`config.mk`:
```
export PLATFORM = asap7
export DESIGN_NAME = prog_loader
export DESIGN_NICKNAME = d
export VERILOG_FILES = /design/src/rtl/prog_loader.sv
export SDC_FILE = /design/constraint.sdc
export NUM_CORES = 1
export LEC_CHECK = 0
export BUFFER_PORTS_ARGS = -buffer_cell BUFx2_ASAP7_75t_R
export CORE_ASPECT_RATIO = 2
export CORE_MARGIN = 1.2
export CORE_UTILIZATION = 35
export CORNER = BC
export CTS_CLUSTER_SIZE = 30
export DETAILED_ROUTE_END_ITERATION = 10
export PLACE_DENSITY = 0.64
export SETUP_SLACK_MARGIN = 30.0
export SYNTH_ARGS = -nofsm -noshare
export SYNTH_HDL_FRONTEND = slang
export SYNTH_SLANG_ARGS = --single-unit
```
`constraint.sdc`:
```
# times in ps, capacitances in fF
create_clock -name clk -period 360 [get_ports clk]
set_input_delay 36 -clock clk [delete_from_list [all_inputs] [get_ports clk]]
set_output_delay 36 -clock clk [all_outputs]
set_load 2 [all_outputs]
```
`src/rtl/prog_loader.sv`:
```
// Byte-stream program loader: parses a length-prefixed image, writes 32-bit words
// into the core's RAM, verifies an 8-bit checksum and then releases the core reset.
module prog_loader #(
   parameter int unsigned ADDR_W = 11
) (
   input  logic              clk,
   input  logic              rst,
   input  logic              in_valid,
   input  logic [7:0]        in_data,
   output logic              in_ready,
   output logic              mem_we,
   output logic [ADDR_W-1:0] mem_addr,
   output logic [31:0]       mem_wdata,
   output logic              core_rst,
   output logic              done,
   output logic              err
);

   localparam int unsigned CNT_W = ADDR_W + 1;
   localparam logic [31:0] MAX_N = 32'(1) << ADDR_W;

   typedef enum logic [2:0] {
      S_HDR,
      S_DATA,
      S_SUM,
      S_DONE,
      S_ERR
   } state_e;

   state_e            state_q, state_d;
   logic [1:0]        byte_cnt_q, byte_cnt_d;
   logic [23:0]       asm_q, asm_d;
   logic [CNT_W-1:0]  word_idx_q, word_idx_d;
   logic [CNT_W-1:0]  n_words_q, n_words_d;
   logic [7:0]        sum_q, sum_d;
   logic              mem_we_q, mem_we_d;
   logic [ADDR_W-1:0] mem_addr_q, mem_addr_d;
   logic [31:0]       mem_wdata_q, mem_wdata_d;
   logic              in_ready_q, in_ready_d;
   logic              core_rst_q, core_rst_d;
   logic              done_q, done_d;
   logic              err_q, err_d;

   logic              accept;
   logic [31:0]       word;

   // Next-state and registered-output decode
   always_comb begin
      state_d     = state_q;
      byte_cnt_d  = byte_cnt_q;
      asm_d       = asm_q;
      word_idx_d  = word_idx_q;
      n_words_d   = n_words_q;
      sum_d       = sum_q;
      mem_we_d    = 1'b0;
      mem_addr_d  = mem_addr_q;
      mem_wdata_d = mem_wdata_q;

      accept = in_valid && in_ready_q;
      word   = {in_data, asm_q};

      if (accept) begin
         byte_cnt_d = byte_cnt_q + 2'd1;
         asm_d      = {in_data, asm_q[23:8]};
         case (state_q)
            S_HDR: begin
               if (byte_cnt_q == 2'd3) begin
                  n_words_d  = word[CNT_W-1:0];
                  word_idx_d = '0;
                  if (word == 32'd0) begin
                     state_d = S_SUM;
                  end else if (word > MAX_N) begin
                     state_d = S_ERR;
                  end else begin
                     state_d = S_DATA;
                  end
               end
            end
            S_DATA: begin
               sum_d = sum_q + in_data;
               if (byte_cnt_q == 2'd3) begin
                  mem_we_d    = 1'b1;
                  mem_addr_d  = word_idx_q[ADDR_W-1:0];
                  mem_wdata_d = word;
                  word_idx_d  = word_idx_q + CNT_W'(1);
                  if (word_idx_d == n_words_q) begin
                     state_d = S_SUM;
                  end
               end
            end
            S_SUM: begin
               state_d = (in_data == sum_q) ? S_DONE : S_ERR;
            end
            default: begin
               state_d = state_q;
            end
         endcase
      end

      in_ready_d = (state_d == S_HDR) || (state_d == S_DATA) || (state_d == S_SUM);
      core_rst_d = (state_d != S_DONE);
      done_d     = (state_d == S_DONE);
      err_d      = (state_d == S_ERR);
   end

   always_ff @(posedge clk) begin
      if (rst) begin
         state_q     <= S_HDR;
         byte_cnt_q  <= '0;
         asm_q       <= '0;
         word_idx_q  <= '0;
         n_words_q   <= '0;
         sum_q       <= '0;
         mem_we_q    <= 1'b0;
         mem_addr_q  <= '0;
         mem_wdata_q <= '0;
         in_ready_q  <= 1'b1;
         core_rst_q  <= 1'b1;
         done_q      <= 1'b0;
         err_q       <= 1'b0;
      end else begin
         state_q     <= state_d;
         byte_cnt_q  <= byte_cnt_d;
         asm_q       <= asm_d;
         word_idx_q  <= word_idx_d;
         n_words_q   <= n_words_d;
         sum_q       <= sum_d;
         mem_we_q    <= mem_we_d;
         mem_addr_q  <= mem_addr_d;
         mem_wdata_q <= mem_wdata_d;
         in_ready_q  <= in_ready_d;
         core_rst_q  <= core_rst_d;
         done_q      <= done_d;
         err_q       <= err_d;
      end
   end

   assign in_ready  = in_ready_q;
   assign mem_we    = mem_we_q;
   assign mem_addr  = mem_addr_q;
   assign mem_wdata = mem_wdata_q;
   assign core_rst  = core_rst_q;
   assign done      = done_q;
   assign err       = err_q;

endmodule

```
# After elaboration in Yosys (flattened, before gate mapping)
# Cells that the tools add are included.
dict set report classes {
  eq_ne 12
  bitwise_logic 2
  order_cmp 1
  addsub 3
  n_reduce_logical 12
  n_mux 12
}
# operator n
set ops {}
lappend ops {{$gt A32 B12 Y1 const B} 1}
lappend ops {{$logic_not A32 Y1} 1}
lappend ops {{$mux W12} 2}
lappend ops {{$pmux W12 S2} 1}
lappend ops {{$mux W3} 7}
lappend ops {{$add A12 B1 Y12 const B} 1}
lappend ops {{$eq A12 B12 Y1} 1}
lappend ops {{$eq A3 B2 Y1 const B} 3}
lappend ops {{$pmux W3 S3} 1}
lappend ops {{$add A8 B8 Y8} 1}
lappend ops {{$eq A8 B8 Y1} 1}
lappend ops {{$eq A3 B1 Y1 const B} 2}
lappend ops {{$logic_not A3 Y1} 2}
lappend ops {{$reduce_and A3 Y1} 2}
lappend ops {{$ne A2 B2 Y1 const B} 2}
lappend ops {{$reduce_and A4 Y1} 1}
lappend ops {{$eq A3 B3 Y1 const B} 1}
lappend ops {{$ne A3 B2 Y1 const B} 1}
lappend ops {{$reduce_or A3 Y1} 1}
lappend ops {{$add A2 B1 Y2 const B} 1}
lappend ops {{$eq A2 B2 Y1 const B} 1}
lappend ops {{$logic_or A1 B1 Y1} 2}
lappend ops {{$not A1 Y1} 2}
lappend ops {{$reduce_and A2 Y1} 1}
lappend ops {{other kinds (3)} 3}
dict set report word_totals {
  ff_bits 109
  in_bits 11
  word_cells 55
}

# Longest topological paths before layout
# Gate-level depths: netlist of the first run.
dict set report depth {
  depth_word 9
  mapped_depth 15
  mapped_depth_nobuf 15
}

# Least setup slack after synthesis of the first run
# Ideal clock, no wire load.
dict set report synth_path {
  kind {register -> register}
  startpoint {reg sum_q[0]}
  endpoint {reg sum_q[7]}
  setup_ps 15.3
  n_path_buf 0
  period_less_slack_ps 281.0
  slack_ps 79.0
  required_time_ps 344.7
  path_stages_with_launch 15
  arrival_ps 265.7
  path_cell_list {DFFHQNx1 > NOR2x1 > FAx1 > INVx1 > FAx1 > INVx1 > FAx1 > INVx1 > FAx1 > INVx1 > FAx1 > FAx1 > XNOR2x2 > OR3x1 > AND3x1}
}
dict set report synth_via {
  elab_chain_len 1
}
# element line
set synth_rtl {}
lappend synth_rtl {{from (decl)} 35} ;# logic [7:0] sum_q, sum_d;
lappend synth_rtl {{from (signal assigned)} 127} ;# sum_q <= sum_d;
lappend synth_rtl {{$add A8 B8 Y8} 80} ;# sum_d = sum_q + in_data;
# Every way passes these cells.
# A chain may end at the register's enable or synchronous reset.

# Worst setup path in the final report of the first run
# Ends and elaborated chain as after synthesis.

==> flow_summary.json, run 1 <==
{
  "status": "finished clean",
  "gp_congestion": 0.577,
  "wl_per_cell_um": 2.03,
  "synth_fp_nets": 601,
  "dieArea_um2": 296,
  "core.rowCount": 76,
  "cts-resized-gates": 0,
  "wl_m3_um": 933,
  "wl_um": 1580,
  "core-area_um2": 212,
  "finalSetupViolCount": 0,
  "layout.cells.non_filler": 780,
  "critPathTopFamily": "adder cells",
  "pwr-share-seq_pct": 57.9,
  "synthAdderAreaFrac_pct": 1.62,
  "final_util_pct": 39.5,
  "intPower_uw": 624,
  "crit_cells": 14,
  "hold_class": "input port to flip-flop",
  "cap_violations": 0,
  "post-place-ws_ps": 48.7,
  "min_period_ps": 289,
  "worst-endpoint-required_ps": 405,
  "synth-xor-area-share_pct": 6.42,
  "final_nets": 640,
  "cp_data_arrival_time_ps": 334,
  "cp_num_buf_inv": 4,
  "power_frac_clock_pct": 32.1,
  "critPathMaxFanout": 4,
  "dr.pass1.iters": 4,
  "syn_area_um2": 75.4,
  "htree_levels": 3,
  "grt_pass1_wl_um": 2480,
  "power_frac_comb_pct": 10.0,
  "synth-compound-area-share_pct": 18.9,
  "die_w_um": 12.8,
  "grt.total_usage_pct": 6.61,
  "ir_drop_mv": 2.97,
  "synth_cells": 584,
  "r2r_end": "sum_q[7]$_SDFFE_PP0P_",
  "slew_headroom_pct": 62.2,
  "fp.dieH_um": 23.2,
  "syn2layout_area_growth_pct": 10.9,
  "ant_nets": 0,
  "port_buffers": 58,
  "clk_pin_slew_ps": 23,
  "synth-simple-area-share_pct": 20.4,
  "final_cell_area_um2": 83.7,
  "reg2regPathDepth": 14,
  "place_inst": 763,
  "vias": 4982,
  "hold_slack_ps": 8.27,
  "viasPerCell": 6.39,
  "synth_comb_area_leader": "simple AND/OR/NAND/NOR gates",
  "synth_seq_area_share_pct": 42.1,
  "synth_warnings": 1,
  "grt_max_degree": 66,
  "overflow": 0,
  "diodes": 0,
  "first_global_vias": 4898,
  "postPlaceCellArea_um2": 81.8,
  "path_cells": "NOR2x1, FAx1, INVx1, FAx1, INVx1, FAx1, INVx1, FAx1, INVx1, FAx1, FAx1, XNOR2x2, OR3x1, AND3x1",
  "ios": 59,
  "clockBufferDepth": 2,
  "start_util_pct": 35.6,
  "finalClockSkew_ps": 3.48,
  "maxSlewViolCount": 0,
  "cp-start-kind": "flip-flop",
  "finalSetupTns_ps": 0,
  "drc": 0,
  "dp_hpwl_um": 1190,
  "reg2reg_slack_ps": 71,
  "avgSynthCellArea_um2": 0.129,
  "clock-sinks": 109,
  "path_common_cell": "FAx1",
  "crit_end": "sum_q[7]$_SDFFE_PP0P_",
  "worst_setup_path_end_kind": "flip-flop",
  "cts_root_buffer": "BUFx4",
  "fill_cells": 1050,
  "total_leakage_power_nw": 55.0,
  "worst_slack_ps": 71.4,
  "fmaxAchievable_ghz": 3.46,
  "critical_path_class": "flip-flop to flip-flop",
  "total_power_uw": 845,
  "cts_made_buffers": 9,
  "slowest_stage": "DFFHQNx1",
  "swShare_pct": 26.1,
  "critPathLaunch": "sum_q[0]$_SDFFE_PP0P_",
  "drtIter0Drc": 137,
  "synth.distinct_cells": 36,
  "final_hold_viol_count": 0,
  "routed-wl-m4_um": 84,
  "timing.rr.start": "sum_q[0]$_SDFFE_PP0P_",
  "p_per_area_nw_per_um2": 10100,
  "p_switching_uw": 221,
  "tightest_slew_ps": 121,
  "period_share_pct": 80.2,
  "cp_slowest_stage_delay_ps": 52,
  "yosys_register_bits": 109,
  "drive_gt1_share_pct": 36.0,
  "rsz0062_at_grt": "false",
  "cts_tree": "done",
  "insertion_delay_ps": 51,
  "m2_length_um": 512
}
==> Yosys cell counts, drive strengths merged <==
master / count / area share, %
DFFHQN: 109 / 42
AO21: 12 / 1.4
AO32: 5 / 0.77
NAND3: 1 / 0.21
XNOR2: 20 / 4.3
OR5: 3 / 0.46
OA221: 1 / 0.31
OA211: 87 / 13
OR2: 7 / 0.85
OAI21: 7 / 1.1
OR4: 8 / 1.1
FA: 6 / 1.6
XOR2: 10 / 2.1
AND4: 9 / 1.2
NOR2: 10 / 1.2
OA31: 1 / 0.29
OAI22: 1 / 0.19
AND2: 5 / 0.58
OA21: 9 / 1.2
OR3: 39 / 4.6
AND5: 5 / 1.0
AOI211: 1 / 0.23
NAND2: 68 / 7.9
INV: 113 / 6.6
NOR3: 1 / 0.21
BUF: 36 / 3.8
AND3: 10 / 1.2
==> worst reg2reg max path, stage delays in order (launching register included) <==
cell      delay, ps
DFFHQNx1         52
NOR2x1           15
FAx1             18
INVx1            12
FAx1             17
INVx1            12
FAx1             17
INVx1            12
FAx1             17
INVx1            12
FAx1             22
FAx1             20
XNOR2x2          26
OR3x1            13
AND3x1           18
==> state kept, by name (all words and copies together) (netlist names) <==
name / flops
mem_we: 1
n_words_q: 12
byte_cnt_q: 2
state_q: 3
asm_q: 24
sum_q: 8
err: 1
done: 1
in_ready: 1
word_idx_q: 12
mem_wdata: 32
core_rst: 1
mem_addr: 11
==> kinds of logic (layout without fill, tap and decap cells) <==
family / count (synthesis) / in the layout
buffers and inverters: 149 / 193
and+or+nand+nor: 166 / 166
AOI/OAI and AO/OA: 124 / 124
adders and majority gates: 6 / 6
DFF: 109 / 109
xor gates and xnor gates: 30 / 30
==> worst min path at each step <==
stage	start	end	depth (start not counted)
2_1_floorplan	rst	word_idx_q[0]$_SDFFE_PP0P_	1
6_report	rst	word_idx_q[0]$_SDFFE_PP0P_	3
3_3_place_gp	byte_cnt_q[0]$_SDFFE_PP0P_	byte_cnt_q[0]$_SDFFE_PP0P_	2
5_1_grt	rst	word_idx_q[0]$_SDFFE_PP0P_	3
4_1_cts	rst	word_idx_q[0]$_SDFFE_PP0P_	3
3_5_place_dp	byte_cnt_q[0]$_SDFFE_PP0P_	byte_cnt_q[0]$_SDFFE_PP0P_	2
==> cell usage in the layout (no fill, tap or decap), types with 3 or more instances in the layout <==
| master | netlist | routed |
|---|---|---|
| OR3x2 | 4 | 4 |
| FAx1 | 6 | 6 |
| XOR2x2 | 10 | 10 |
| AND4x1 | 9 | 9 |
| OR4x1 | 8 | 8 |
| BUFx4 | 0 | 9 |
| NAND2x1 | 68 | 68 |
| INVx1 | 111 | 111 |
| OR2x2 | 6 | 6 |
| OA21x2 | 9 | 9 |
| OA211x2 | 87 | 87 |
| OR3x1 | 35 | 35 |
| XNOR2x2 | 18 | 18 |
| DFFHQNx1 | 109 | 109 |
| AND3x1 | 9 | 9 |
| BUFx3 | 1 | 3 |
| OAI21x1 | 7 | 7 |
| BUFx2 | 31 | 61 |
| AND5x1 | 4 | 4 |
| OR5x1 | 3 | 3 |
| NOR2x1 | 10 | 10 |
| AO32x1 | 5 | 5 |
| AO21x1 | 12 | 12 |
| AND2x2 | 5 | 5 |
==> power by group through the flow <==
stage / Sequential [mW] / Clock, mW / Combinational [mW]
after CTS: 0.489 / 0.274 / 0.0849
after global placement: 0.508 / 0 / 0.0836
final: 0.489 / 0.271 / 0.0849
after detailed placement: 0.508 / 0 / 0.0842
after global routing: 0.491 / 0.288 / 0.0885
after floorplan: 0.502 / 0 / 0.0775
==> layout make-up <==
class | instances | area [µm²] | area share (%)
inverter | 113 | 4.97 | 5.94
sequential | 109 | 31.8 | 38.0
timing repair buffer | 64 | 4.86 | 5.80
tap | 152 | 4.43 | 5.30
clock inverter | 4 | 0.350 | 0.418
multi-input combinational | 326 | 35.8 | 42.8
clock buffer | 12 | 1.50 | 1.79
==> layer usage <==
| layer | vias to the layer above | part of all wire [%] | global-route usage [%] |
|---|---|---|---|
| M6 | 0 | 0 | 0 |
| M3 | 178 | 59 | 15.9 |
| M2 | 2758 | 32 | 11.6 |
| M7 | - | 0 | 0 |
| M1 | 2004 | - | - |
| M5 | 0 | 3.2 | 2.37 |
| M4 | 42 | 5.3 | 1.71 |
==> timing repair <==
item | 4_1_cts | 5_1_grt
endpoints found under the setup margin | 0 | 0
hold buffers | 1 | 0
setup buffers | 0 | 0
endpoints found under the hold margin | 2 | 0
Power figures use the tool's default switching activity.
==> run 2: changes to the inputs <==
==> constraint.sdc (replaced) <==
# times in ps, capacitances in fF
create_clock -name clk -period 270 [get_ports clk]
set_input_delay 27 -clock clk [delete_from_list [all_inputs] [get_ports clk]]
set_output_delay 27 -clock clk [all_outputs]
set_load 2 [all_outputs]
==> flow_summary.json, run 2 (synthesis gave the netlist of run 1 again) <==
{
  "status": "finished, violations left",
  "violations": "negative setup slack",
  "fmaxAchievable_ghz": 3.59,
  "cts_tree": "done",
  "timing.rr.start": "sum_q[0]$_SDFFE_PP0P_",
  "m2_length_um": 533,
  "cp-start-kind": "flip-flop",
  "slew_headroom_pct": 61.9,
  "first_global_vias": 5248,
  "final_cell_area_um2": 88.1,
  "cts_root_buffer": "BUFx4",
  "final_nets": 685,
  "syn2layout_area_growth_pct": 16.8,
  "grt.total_usage_pct": 6.80,
  "critPathTopFamily": "adder cells",
  "wl_m3_um": 920,
  "worst_setup_path_end_kind": "flip-flop",
  "total_power_mw": 1.14,
  "port_buffers": 58,
  "min_from": "rst",
  "post-place-ws_ps": -19.7,
  "cp_data_arrival_time_ps": 323,
  "hold_depth": 4,
  "worst-endpoint-required_ps": 314,
  "dieArea_um2": 296,
  "largest_register_ffs": 32,
  "grt_max_degree": 76,
  "diodes": 0,
  "cp_num_buf_inv": 4,
  "ios": 59,
  "routed-wl-m4_um": 96,
  "min_to": "word_idx_q[0]$_SDFFE_PP0P_",
  "path_common_cell": "FAx1",
  "start_util_pct": 35.6,
  "ant_nets": 0,
  "finalClockSkew_ps": 3.97,
  "rsz0062_at_grt": "true",
  "critPathMaxFanout": 2,
  "worst_slack_ps": -8.34,
  "gp_congestion": 0.608,
  "critPathLaunch": "sum_q[0]$_SDFFE_PP0P_",
  "postPlaceCellArea_um2": 84.2,
  "fp.dieH_um": 23.2,
  "critical_path_class": "flip-flop to flip-flop",
  "hold_class": "input port to flip-flop",
  "core-area_um2": 212,
  "ir_drop_mv": 3.22,
  "total_leakage_power_nw": 61.3,
  "clock-sinks": 109,
  "dr.pass1.iters": 4,
  "overflow": 0,
  "clockBufferDepth": 2,
  "layout.cells.most_common": "INVx1",
  "drtIter0Drc": 137,
  "path_cells": "NOR2x1, FAx1, INVx1, FAx1, INVx1, FAx1, INVx1, FAx1, INVx1, FAx1, FAx1, XNOR2x2, OR3x1, AND3x1",
  "p_per_area_nw_per_um2": 13000,
  "maxSlewViolCount": 0,
  "vias": 5245,
  "insertion_delay_ps": 52,
  "viasPerCell": 6.36,
  "wl_per_cell_um": 1.96,
  "reg2reg_slack_ps": -8,
  "core.rowCount": 76,
  "final_hold_viol_count": 0,
  "slowest_stage": "DFFHQNx1",
  "cts_made_buffers": 9,
  "most-common-layout-cells": "INVx1 (109), DFFHQNx1 (105), OA211x2 (87)",
  "drc": 0,
  "tightest_slew_ps": 122,
  "die_w_um": 12.8,
  "clk_pin_slew_ps": 24,
  "reg2regPathDepth": 14,
  "finalSetupViolCount": 1,
  "r2r_end": "sum_q[7]$_SDFFE_PP0P_",
  "wl_um": 1610,
  "grt_pass1_wl_um": 2580,
  "cap_violations": 0,
  "drive_gt1_share_pct": 41.3,
  "min_period_ps": 278,
  "period_share_pct": 103,
  "htree_levels": 3,
  "dp_hpwl_um": 1210,
  "cp_slowest_stage_delay_ps": 44
}
[run 2: cell types whose count changed in the layout (fill, tap and decap cells not counted), sizes merged]
cell,change
INV,-1
BUF,+45
CKINVDC,+1
[run 2: what timing repair did]
item	in CTS	in global routing
setup buffers	11	6
gates resized for setup	2	5
hold buffers	2	0
endpoints found under the hold margin	2	0
endpoints found under the setup margin	8	10
pin swaps	6	10
[run 2: area by class of cell]
type	instances	area, µm²
fillers	1058	124
clock inverters	4	0.671
clock buffers	12	1.39
multi-input cells	326	35.8
well taps	152	4.43
flip-flops and latches	109	31.8
repair buffers	109	8.95
inverters	113	5.00
[run 2: worst max-delay path by stage]
stage / to / slack (ps) / depth (start not counted)
4_1_cts: sum_q[7]$_SDFFE_PP0P_ / -9 / 14
2_1_floorplan: sum_q[7]$_SDFFE_PP0P_ / -11 / 14
3_5_place_dp: sum_q[7]$_SDFFE_PP0P_ / -20 / 16
3_3_place_gp: sum_q[7]$_SDFFE_PP0P_ / -16 / 16
6_report: sum_q[7]$_SDFFE_PP0P_ / -8 / 14
5_1_grt: sum_q[7]$_SDFFE_PP0P_ / -19 / 14
[run 2: layer usage]
| metal | vias up | part of all wire, % | global-route usage [%] |
|---|---|---|---|
| M1 | 2094 | - | - |
| M2 | 2847 | 33 | 12.2 |
| M3 | 256 | 57 | 16.2 |
| M4 | 48 | 6.0 | 1.68 |
| M5 | 0 | 3.9 | 2.57 |
| M6 | 0 | 0 | 0 |
| M7 | - | 0 | 0 |
[run 2: where the power goes]
group          switching [mW]  leakage, nW  internal, mW
clock network           0.222         1.46         0.138
logic                  0.0745         41.9        0.0690
registers              0.0121         18.0         0.629
[run 2: worst register-to-register path, stage by stage (launching register included)]
cell and delay [ps]:
DFFHQNx1 44, NOR2x1 13, FAx1 17, INVx1 12, FAx1 17, INVx1 12
FAx1 17, INVx1 12, FAx1 17, INVx1 12, FAx1 24, FAx1 18
XNOR2x2 26, OR3x1 13, AND3x1 18
[run 2: stage by stage]
stage / hold WS (ps) / setup TNS, ps / instances / utilization [%]
floorplan: 23.3 / -11.0 / 584 / -
global placement: 43.5 / -16.0 / 790 / 39.8
detailed placement: 43.5 / -20.7 / 790 / 39.8
CTS: 9.57 / -8.69 / 819 / 41.3
global route: 9.96 / -21.7 / 825 / 41.6
finish: 11.4 / -8.34 / 825 / 41.6
